**src/rtl/svi_rr_scheduler_if.sv**
```systemverilog
// Request/grant bundle between the requester array and svi_rr_scheduler.
interface svi_rr_scheduler_if #(
    parameter int N_REQ = 8,
    parameter int IDX_W = $clog2(N_REQ)
);
    logic [N_REQ-1:0] i_req;
    logic             i_release;
    logic [N_REQ-1:0] o_gnt;
    logic             o_gnt_vld;
    logic [IDX_W-1:0] o_gnt_idx;
    logic             o_timeout;

    modport master (
        output i_req, i_release,
        input  o_gnt, o_gnt_vld, o_gnt_idx, o_timeout
    );

    modport slave (
        input  i_req, i_release,
        output o_gnt, o_gnt_vld, o_gnt_idx, o_timeout
    );
endinterface

```
**src/rtl/svi_rr_scheduler.sv**
```systemverilog
// Rotating-priority scheduler: one registered one-hot grant held until release.
// Define SVI_SCHED_TIMEOUT_EN to force-release grants after MAX_HOLD cycles.
module svi_rr_scheduler #(
    parameter int N_REQ    = 8,
    parameter int IDX_W    = $clog2(N_REQ),
    parameter int MAX_HOLD = 16
) (
    input  logic              i_clk,
    input  logic              i_rst_n,
    svi_rr_scheduler_if.slave sched
);
    typedef enum logic {IDLE, BUSY} state_t;

    state_t           state_reg;
    logic [N_REQ-1:0] gnt_reg;
    logic [IDX_W-1:0] idx_reg;
    logic [IDX_W-1:0] ptr_reg;
    logic             timeout_reg;

    // Masking with the live grant excludes the grantee on release and is a no-op in IDLE.
    logic [N_REQ-1:0] req_masked;
    assign req_masked = sched.i_req & ~gnt_reg;

    logic [IDX_W-1:0] cand_idx [N_REQ];
    logic [N_REQ-1:0] cand_hit;

    genvar gi;
    generate
        for (gi = 0; gi < N_REQ; gi++) begin : g_cand
            logic [IDX_W:0] sum;
            assign sum          = {1'b0, ptr_reg} + (IDX_W+1)'(gi);
            assign cand_idx[gi] = (sum >= (IDX_W+1)'(N_REQ)) ? IDX_W'(sum - (IDX_W+1)'(N_REQ))
                                                              : sum[IDX_W-1:0];
            assign cand_hit[gi] = req_masked[cand_idx[gi]];
        end
    endgenerate

    logic             win_vld;
    logic [IDX_W-1:0] win_idx;

    always_comb begin
        win_vld = 1'b0;
        win_idx = '0;
        for (int k = N_REQ - 1; k >= 0; k--) begin
            if (cand_hit[k]) begin
                win_vld = 1'b1;
                win_idx = cand_idx[k];
            end
        end
    end

    function automatic logic [IDX_W-1:0] next_ptr(input logic [IDX_W-1:0] idx);
        return (idx == IDX_W'(N_REQ - 1)) ? '0 : idx + IDX_W'(1);
    endfunction

    logic hold_expired;

`ifdef SVI_SCHED_TIMEOUT_EN
    localparam int CNT_W = $clog2(MAX_HOLD);
    logic [CNT_W-1:0] hold_cnt_reg;
    assign hold_expired = (hold_cnt_reg == CNT_W'(MAX_HOLD - 1));
`else
    assign hold_expired = 1'b0;
    wire unused_max_hold = |MAX_HOLD;
`endif

    logic implicit_rel;
    logic end_grant;
    logic forced_rel;
    assign implicit_rel = ~sched.i_req[idx_reg];
    assign end_grant    = sched.i_release | implicit_rel | hold_expired;
    assign forced_rel   = hold_expired & ~sched.i_release & ~implicit_rel;

    always_ff @(posedge i_clk or negedge i_rst_n) begin
        if (!i_rst_n) begin
            state_reg    <= IDLE;
            gnt_reg      <= '0;
            idx_reg      <= '0;
            ptr_reg      <= '0;
            timeout_reg  <= 1'b0;
`ifdef SVI_SCHED_TIMEOUT_EN
            hold_cnt_reg <= '0;
`endif
        end else begin
            timeout_reg <= 1'b0;
            case (state_reg)
                IDLE: begin
                    if (win_vld) begin
                        state_reg    <= BUSY;
                        gnt_reg      <= N_REQ'(1) << win_idx;
                        idx_reg      <= win_idx;
                        ptr_reg      <= next_ptr(win_idx);
`ifdef SVI_SCHED_TIMEOUT_EN
                        hold_cnt_reg <= '0;
`endif
                    end
                end
                BUSY: begin
                    if (end_grant) begin
                        timeout_reg <= forced_rel;
                        if (win_vld) begin
                            gnt_reg <= N_REQ'(1) << win_idx;
                            idx_reg <= win_idx;
                            ptr_reg <= next_ptr(win_idx);
                        end else if (!implicit_rel) begin
                            // Sole requester still asking: same grantee, fresh grant.
                            ptr_reg <= next_ptr(idx_reg);
                        end else begin
                            state_reg <= IDLE;
                            gnt_reg   <= '0;
                            idx_reg   <= '0;
                        end
`ifdef SVI_SCHED_TIMEOUT_EN
                        hold_cnt_reg <= '0;
`endif
                    end else begin
`ifdef SVI_SCHED_TIMEOUT_EN
                        hold_cnt_reg <= hold_cnt_reg + CNT_W'(1);
`endif
                    end
                end
                default: state_reg <= IDLE;
            endcase
        end
    end

    assign sched.o_gnt     = gnt_reg;
    assign sched.o_gnt_vld = |gnt_reg;
    assign sched.o_gnt_idx = idx_reg;
    assign sched.o_timeout = timeout_reg;
endmodule

```
**src/flat_wrapper.sv**
```systemverilog
// flat-port wrapper written by rule: the top's interface ports become plain ports
module svi_rr_scheduler_flat 
#(
    parameter int N_REQ    = 8,
    parameter int IDX_W    = $clog2(N_REQ),
    parameter int MAX_HOLD = 16
)
  (i_clk, i_rst_n, sched_i_req, sched_i_release, sched_o_gnt, sched_o_gnt_vld, sched_o_gnt_idx, sched_o_timeout);
  svi_rr_scheduler_if #(.N_REQ(N_REQ), .IDX_W(IDX_W)) sched_i ();
  input  logic i_clk;
  input  logic i_rst_n;
  input wire logic [$bits(sched_i.i_req)-1:0] sched_i_req;
  input wire logic [$bits(sched_i.i_release)-1:0] sched_i_release;
  output wire logic [$bits(sched_i.o_gnt)-1:0] sched_o_gnt;
  output wire logic [$bits(sched_i.o_gnt_vld)-1:0] sched_o_gnt_vld;
  output wire logic [$bits(sched_i.o_gnt_idx)-1:0] sched_o_gnt_idx;
  output wire logic [$bits(sched_i.o_timeout)-1:0] sched_o_timeout;
  assign sched_i.i_req = sched_i_req;
  assign sched_i.i_release = sched_i_release;
  assign sched_o_gnt = sched_i.o_gnt;
  assign sched_o_gnt_vld = sched_i.o_gnt_vld;
  assign sched_o_gnt_idx = sched_i.o_gnt_idx;
  assign sched_o_timeout = sched_i.o_timeout;
  svi_rr_scheduler #(.N_REQ(N_REQ), .IDX_W(IDX_W), .MAX_HOLD(MAX_HOLD)) u_core (.i_clk(i_clk), .i_rst_n(i_rst_n), .sched(sched_i));
endmodule
```
**config.mk**
```make
export PLATFORM = asap7
export DESIGN_NAME = svi_rr_scheduler_flat
export DESIGN_NICKNAME = d
export VERILOG_FILES = /design/src/rtl/svi_rr_scheduler_if.sv /design/src/rtl/svi_rr_scheduler.sv /design/src/flat_wrapper.sv
export SDC_FILE = /design/constraint.sdc
export NUM_CORES = 1
export LEC_CHECK = 0
export ABC_AREA = 0
export BUFFER_PORTS_ARGS = -buffer_cell BUFx2_ASAP7_75t_R
export CORE_MARGIN = 1.5
export CORE_UTILIZATION = 25
export CORNER = TC
export DETAILED_ROUTE_END_ITERATION = 8
export GPL_ROUTABILITY_DRIVEN = 0
export HOLD_SLACK_MARGIN = 3.0
export PLACE_DENSITY = 0.47
export SYNTH_ARGS = -nofsm -noshare
export SYNTH_HDL_FRONTEND = slang
export SYNTH_SLANG_ARGS = --single-unit
```
**constraint.sdc**
```tcl
# times in ps, capacitances in fF
create_clock -name i_clk -period 540 [get_ports i_clk]
set_clock_uncertainty 20 [all_clocks]
set_input_delay 54 -clock i_clk [delete_from_list [all_inputs] [get_ports i_clk]]
set_output_delay 54 -clock i_clk [all_outputs]
set_load 5 [all_outputs]
```
==> results of run 1 <==
==> metrics by stage <==
step | cells | hold slack (ps) | cell area [µm²] | utilization | worst slack (ps)
after global placement | 356 | 44.9 | 34.6 | 0.288 | 62.3
final | 362 | 13.6 | 35.2 | 0.293 | 52.3
after detailed placement | 356 | 45.2 | 34.6 | 0.288 | 62.2
after global routing | 362 | 17.2 | 35.2 | 0.293 | 48.9
after floorplan | 265 | 12.8 | 31.8 | - | 128
after CTS | 362 | 14.6 | 35.2 | 0.293 | 64.9
==> tightest hold or removal path, stage by stage <==
cell	delay, ps
BUFx2	13
BUFx2	15
BUFx2	39
==> cells in the final DEF, fill, tap and decap left out, drive strengths merged, types with 8 or more instances in the layout <==
cell type  synthesis  routed
OAI21              8       8
DFFASRHQN         15      15
INV               17      18
TIEHI              1      15
OA211             14      14
OA21              14      14
OR3               11      11
AO32              10      10
NOR2               9       9
AND2              19      19
BUF               16      32
AO21              22      22
AND4               9       9
NAND2             21      21
==> path summary, 6_finish.rpt <==
kind / end / slack [ps] / cells past startpoint
max: u_core.sched.o_gnt[1] / 52 / 10
min: u_core.sched.o_gnt[0] / 14 / 3
max reg2reg: u_core.sched.o_gnt[1] / 52 / 10
min reg2reg: u_core.state_reg / 63 / 2
max in group asynchronous: u_core.state_reg / 465 / 3
min in group i_clk: u_core.ptr_reg[0] / 50 / 4
==> layout make-up <==
class	count	area share
clock inverter	1	0.00249
multi-input combinational	201	0.655
clock buffer	3	0.00871
inverter	17	0.0216
tie	16	0.0199
timing repair buffer	29	0.0639
sequential	15	0.162
tap	80	0.0664
==> kinds of logic after synthesis <==
logic type	after synthesis	share of synthesized area
AND/OR/NAND/NOR	96	0.308
flip-flops	15	0.182
XOR/XNOR	7	0.0360
other	2	0.00281
AO/OA/AOI/OAI	98	0.395
buffers and inverters	33	0.0762
==> metal layers <==
layer | up-vias | share of wire | GRT usage | wire length [µm]
M4 | 15 | 0.068 | 0.0144 | 58
M7 | - | 0 | 0 | 0
M2 | 1487 | 0.40 | 0.114 | 342
M1 | 985 | - | - | -
M3 | 134 | 0.51 | 0.107 | 431
M6 | 0 | 0 | 0 | 0
M5 | 0 | 0.018 | 0.00850 | 15
==> repair_timing <==
item	in CTS	in global routing
setup endpoints to repair	0	0
endpoints found under the hold margin	15	0
hold buffers	2	0
gates resized for setup	0	0
==> reports/metrics.csv, run 1 <==
metric;value;unit
first_pass_iters;3;
overflow;0;
cts_tree;built;
clk_pin_slew;23;ps
clock_sinks;15;
timing.fmax;2050;MHz
yosysUniqueCellTypes;42;
timing.rr.start;u_core.ptr_reg[0];
grt_max_degree;43;
initial_core_util;0.260;
cpPeakStageDelay;60;ps
yosysMostFrequentCell;AO21x1;
regArea;5.69;µm²
hold_viol;0;
dieWidth;14.2;µm
final_nets;294;
antenna_left;0;
worst_path_max_delay_cell;DFFASRHQNx1;
yosysWarnings;1;
crit_path_start;u_core.ptr_reg[0];
cp.arrival;516;ps
finalSetupTns;0;ps
ios;24;
critPathTopFamily;compound AO/OA/AOI/OAI gates;
routed_wl;848;µm
grt_pass1_wl;1.27;mm
clock_latency;52;ps
hold_class;in -> async;
grt_use_total;0.0507;
coreArea;120;µm²
portBuffers;22;
path_buf_inv;3;
slew_violations;0;
yosys.area.top_type;DFFASRHQNx1;
dp_hpwl;673;µm
cts_setup_buffers;0;
setup_violations;0;
drt_iter0_drc;61;
worst-path-max-fanout;42;
syn-instance-count;251;
endpoint_kind;flip-flop;
synthTopCellsByCount;AO21x1, NAND2x1, AND2x2, INVx1, DFFASRHQNx1;
cp_common_cell;AND4x1;
vias;2621;
drive_above_1_share;0.390;
yosysTopAreaCellShare;0.182;
async_flop_share;1.00;
max-cap-violations;0;
via_per_inst;7.24;
worst_pin_slew;105;ps
min_period;488;ps
cts-root-buf;BUFx4;
syn2layout_area_growth;12.7;%
cts_made_buffers;3;
wl_per_cell;2.34;µm
syn-cell-area;31.2;µm²
synth_area_leaders;DFFASRHQNx1, AO21x1, NAND2x1, AND2x2, OA211x2;
multiInputGateArea;23.0;µm²
fp.dieH;14.2;µm
required;568;ps
drc;0;
rsz0062_at_grt;no;
htreeDepth;1;
finalCritPeriodShare;0.903;
grt_pass1_vias;2350;
fill_cells;572;
rows;40;
clockBufferDepth;2;
path_class;reg -> reg;
syn_area_per_cell;0.124;µm²
critPathLaunchType;flip-flop;
relSlewSlack;0.672;
die_area;201;µm²
crit_chain;BUFx6f > INVx2 > AOI21x1 > AO211x2 > AND4x1 > AND4x1 > OA22x2 > INVx1 > AND2x2 > AO32x1;
seq_area_frac_synth;0.182;
largest_register_ffs;8;
synth-seq-cells;15;
synth_flop_cell;DFFASRHQNx1;
status;finished clean;
diodes;0;
Power of run 1 is not shown: default switching activity piles up to over one toggle a cycle in this logic, so the estimate is an artifact.
==> run 2: changes to the inputs <==
--- a/config.mk
+++ b/config.mk
@@ -8,12 +8,13 @@
 export ABC_AREA = 0
 export BUFFER_PORTS_ARGS = -buffer_cell BUFx2_ASAP7_75t_R
 export CORE_MARGIN = 1.5
-export CORE_UTILIZATION = 25
+export CORE_UTILIZATION = 50
 export CORNER = TC
+export CTS_BUF_LIST = BUFx8_ASAP7_75t_R
 export DETAILED_ROUTE_END_ITERATION = 8
 export GPL_ROUTABILITY_DRIVEN = 0
 export HOLD_SLACK_MARGIN = 3.0
-export PLACE_DENSITY = 0.47
+export PLACE_DENSITY = 0.76
 export SYNTH_ARGS = -nofsm -noshare
 export SYNTH_HDL_FRONTEND = slang
 export SYNTH_SLANG_ARGS = --single-unit
==> reports/metrics.csv, run 2 (synthesis results as in run 1) <==
metric;value;unit;change
grt_max_degree;43;;unchanged
finalSetupTns;0;ps;unchanged
post-route-util;0.581;;+0.289
vias;2657;;+1.4%
numPlacedInstances;332;;-6.7%
hold_class;in -> async;;
grt_busiest_layer;M2;;
dieWidth;10.9;µm;-23%
via_per_inst;7.88;;+8.9%
final_cells;337;;-6.9%
relSlewSlack;0.727;;+0.0549
final_common_cell;BUFx2;;
clock_sinks;15;;unchanged
layout_common_cells;BUFx2, AO21x1, NAND2x1;;
initial_core_util;0.523;;+0.264
ios;24;;unchanged
wl_per_cell;2.18;µm;-6.9%
die_area;119;µm²;-41%
final_nets;293;;-0.34%
fill_cells;329;;-42%
clockBufferDepth;2;;unchanged
overflow;0;;unchanged
drt_iter0_drc;76;;+25%
clk_pin_slew;16;ps;-6 ps
required;548;ps;-20 ps
path_class;reg -> reg;;
cp.arrival;482;ps;-34 ps
endpoint_kind;flip-flop;;
largest_register_ffs;8;;unchanged
cts_made_buffers;3;;unchanged
worst_pin_slew;87.5;ps;-17.6 ps
hold_viol;0;;unchanged
drive_above_1_share;0.388;;-0.00217
max-cap-violations;0;;unchanged
diodes;0;;unchanged
critPathLaunchType;flip-flop;;
antenna_left;0;;unchanged
fp.dieH;10.9;µm;-23%
cts_tree;built;;
status;finished clean;;
drc;0;;unchanged
routed_wl;735;µm;-13%
first_pass_iters;3;;unchanged
timing.fmax;2110;MHz;+3.0%
grt_util_m3;0.152;;+0.0449
grt_use_total;0.0752;;+0.0245
dp_hpwl;583;µm;-13%
syn2layout_area_growth;11.1;%;
coreArea;59.6;µm²;-50%
grt_pass1_wl;1.18;mm;-7.3%
grt_pass1_vias;2351;;+0.043%
ctsResizeCount;0;;unchanged
portBuffers;22;;unchanged
cts-root-buf;BUFx8;;
min_period;474;ps;-14.1 ps
clock_latency;45;ps;-7 ps
htreeDepth;1;;unchanged
rsz0062_at_grt;no;;
finalCritPeriodShare;0.877;;-0.0262
gr-usage-m4;0.0249;;+0.0105
slew_violations;0;;unchanged
grt_util_m2;0.174;;+0.0607
setup_violations;0;;unchanged
rows;28;;-30%
worst-path-max-fanout;42;;unchanged
==> run 2: cell count changes in the layout (fill, tap and decap cells not counted), sizes merged <==
cell,previous run,this run
BUF,32,31
==> run 2: worst max-delay path: stages, from the launching register on <==
cell and delay [ps]:
DFFASRHQNx1 58, BUFx6f 37, XNOR2x2 49, OA211x2 42
OR3x2 46, OA21x2 23, AO222x2 41, AO21x1 21
AO32x1 54, AOI21x1 25, OA31x2 30
==> run 2: layout make-up <==
cell class,instances,area (µm²),share of cell area
flip-flops and latches,15,5.69,0.164
tie cells,16,0.700,0.0202
multi-input cells,201,23.0,0.665
clock inverters,1,0.0875,0.00252
clock buffers,3,0.525,0.0151
repair buffers,28,2.23,0.0644
inverters,17,0.758,0.0219
well taps,56,1.63,0.0471
==> run 2: what timing repair did <==
action / in CTS / in global routing
endpoints found under the hold margin: 15 / 0
hold buffers: 1 / 0
setup buffers: 0 / 0
==> run 2: per-stage QoR <==
step | setup slack [ps] | hold slack (ps) | cell area, µm²
2_1_floorplan | 128 | 12.8 | 31.8
3_3_place_gp | 72.0 | 43.6 | 34.0
3_5_place_dp | 67.8 | 44.5 | 34.0
4_1_cts | 69.8 | 11.1 | 34.7
5_1_grt | 56.7 | 10.1 | 34.7
6_report | 66.5 | 8.63 | 34.7
==> run 2: worst paths after layout <==
kind	from	end	slack (ps)	cells past startpoint
worst max-delay path	u_core.ptr_reg[0]	u_core.ptr_reg[2]	66	10
worst min-delay path	i_rst_n	u_core.sched.o_gnt_idx[0]	9	2
worst max register to register	u_core.ptr_reg[0]	u_core.ptr_reg[2]	66	10
worst min register to register	u_core.sched.o_gnt[0]	u_core.sched.o_gnt[0]	61	1
max in group asynchronous	i_rst_n	u_core.ptr_reg[1]	473	2
min in group i_clk	sched_i_release	u_core.ptr_reg[0]	60	4
==> run 2: layer usage <==
layer	share of wire	vias up	wire length (µm)
M7	0	-	0
M6	0	0	0
M5	0.016	0	12
M4	0.14	16	104
M3	0.50	188	368
M2	0.34	1470	249
M1	-	983	-
Power of run 2 is left out for the same reason.
==> run 3: changes to the inputs <==
--- a/config.mk
+++ b/config.mk
@@ -8,13 +8,13 @@
 export ABC_AREA = 0
 export BUFFER_PORTS_ARGS = -buffer_cell BUFx2_ASAP7_75t_R
 export CORE_MARGIN = 1.5
-export CORE_UTILIZATION = 50
+export CORE_UTILIZATION = 40
 export CORNER = TC
 export CTS_BUF_LIST = BUFx8_ASAP7_75t_R
 export DETAILED_ROUTE_END_ITERATION = 8
 export GPL_ROUTABILITY_DRIVEN = 0
 export HOLD_SLACK_MARGIN = 3.0
-export PLACE_DENSITY = 0.76
+export PLACE_DENSITY = 0.65
 export SYNTH_ARGS = -nofsm -noshare
 export SYNTH_HDL_FRONTEND = slang
 export SYNTH_SLANG_ARGS = --single-unit
==> reports/metrics.csv, run 3 (synthesis results as in run 1) <==
metric;value;unit;change
status;finished clean;;
dieWidth;11.8;µm;+8.6%
hold_class;in -> async;;
drc;0;;unchanged
initial_core_util;0.410;;-0.113
grt_pass1_vias;2332;;-0.81%
routed_wl;746;µm;+1.5%
diodes;0;;unchanged
required;547;ps;-2 ps
timing.fmax;2100;MHz;-0.50%
clockBufferDepth;2;;unchanged
stdcell_area;34.8;µm²;+0.34%
rsz0062_at_grt;no;;
first_pass_iters;4;;+1
via_per_inst;7.69;;-2.4%
cts_setup_buffers;0;;unchanged
final_common_cell;BUFx2;;
ios;24;;unchanged
rrSetupSlack;64;ps;-2 ps
critPathLaunchType;flip-flop;;
relSlewSlack;0.724;;-0.00268
hold_viol;0;;unchanged
endpoint_kind;flip-flop;;
path_class;reg -> reg;;
drive_above_1_share;0.386;;-0.00219
cts-root-buf;BUFx8;;
grt_pass1_wl;1.16;mm;-1.4%
worst_pin_slew;88.4;ps;+0.859 ps
overflow;0;;unchanged
slew_violations;0;;unchanged
clock_sinks;15;;unchanged
vias;2647;;-0.38%
worst-path-max-fanout;42;;unchanged
antenna_left;0;;unchanged
dpl_cell_area;34.1;µm²;+0.43%
setup_violations;0;;unchanged
grt_use_total;0.0652;;-0.00998
coreArea;76.0;µm²;+28%
post-route-util;0.457;;-0.124
finalSetupTns;0;ps;unchanged
clock_latency;44;ps;about the same
cts_hold_buf;1;;unchanged
portBuffers;22;;unchanged
critPathTopFamily;compound AO/OA/AOI/OAI gates;;
syn2layout_area_growth;11.5;%;
cts_tree;built;;
largest_register_ffs;8;;unchanged
die_area;140;µm²;+18%
fp.dieH;11.8;µm;+8.6%
cts_made_buffers;3;;unchanged
drt_iter0_drc;80;;+5.3%
final_nets;292;;-0.34%
min_period;476;ps;+2.38 ps
max-cap-violations;0;;unchanged
cpPeakStageDelay;59;ps;about the same
path_buf_inv;1;;unchanged
rows;32;;+14%
crit_chain;BUFx6f > NOR2x1 > XNOR2x2 > OR3x2 > OA21x2 > AO222x2 > AO21x1 > AO32x1 > NOR2x2 > AO32x1;;
cp_common_cell;AO32x1;;
grt_max_degree;43;;unchanged
clk_pin_slew;14;ps;-2 ps
worst_path_max_delay_cell;DFFASRHQNx1;;
finalCritPeriodShare;0.881;;+0.00441
cp.arrival;482;ps;about the same
wl_per_cell;2.17;µm;-0.57%
htreeDepth;1;;unchanged
layout_common_cells;BUFx2, AO21x1, NAND2x1;;
ctsResizeCount;0;;unchanged
dp_hpwl;590;µm;+1.2%
run 3: cell types whose count changed in the layout (fill, tap and decap cells not counted):
cell   delta
INVx4     -1
BUFx3     -1
INVx2     +1
run 3: metrics by stage:
step | cells | setup slack (ps) | hold slack (ps)
3_3_place_gp | 339 | 68.9 | 43.6
4_1_cts | 344 | 69.3 | 9.97
5_1_grt | 344 | 53.1 | 11.3
2_1_floorplan | 265 | 128 | 12.8
6_report | 344 | 64.1 | 10.3
3_5_place_dp | 339 | 65.6 | 43.5
run 3: per-layer routing:
layer	up-vias	track usage	routed length, µm
M1	981	-	-
M2	1476	0.148	276
M3	173	0.134	377
M4	17	0.0185	74
M5	0	0.0143	18
M6	0	0	0
M7	-	0	0
run 3: final timing paths:
path | cells past startpoint | endpoint | start
max | 10 | u_core.sched.o_gnt[7] | u_core.ptr_reg[0]
max in group asynchronous | 2 | u_core.sched.o_gnt[7] | i_rst_n
min in group i_clk | 4 | u_core.ptr_reg[0] | sched_i_release
max reg2reg | 10 | u_core.sched.o_gnt[7] | u_core.ptr_reg[0]
min reg2reg | 1 | u_core.sched.o_gnt[0] | u_core.sched.o_gnt[0]
min | 2 | u_core.state_reg | i_rst_n
run 3: final cells by class:
cell class / instances / area (µm²)
Fill cell: 399 / 41.3
Timing Repair Buffer: 27 / 2.14
Multi-Input combinational cell: 201 / 23.0
Tie cell: 16 / 0.700
Clock inverter: 1 / 0.0583
Inverter: 17 / 0.758
Sequential cell: 15 / 5.69
Clock buffer: 3 / 0.525
Tap cell: 64 / 1.87
Power of run 3 is left out for the same reason.
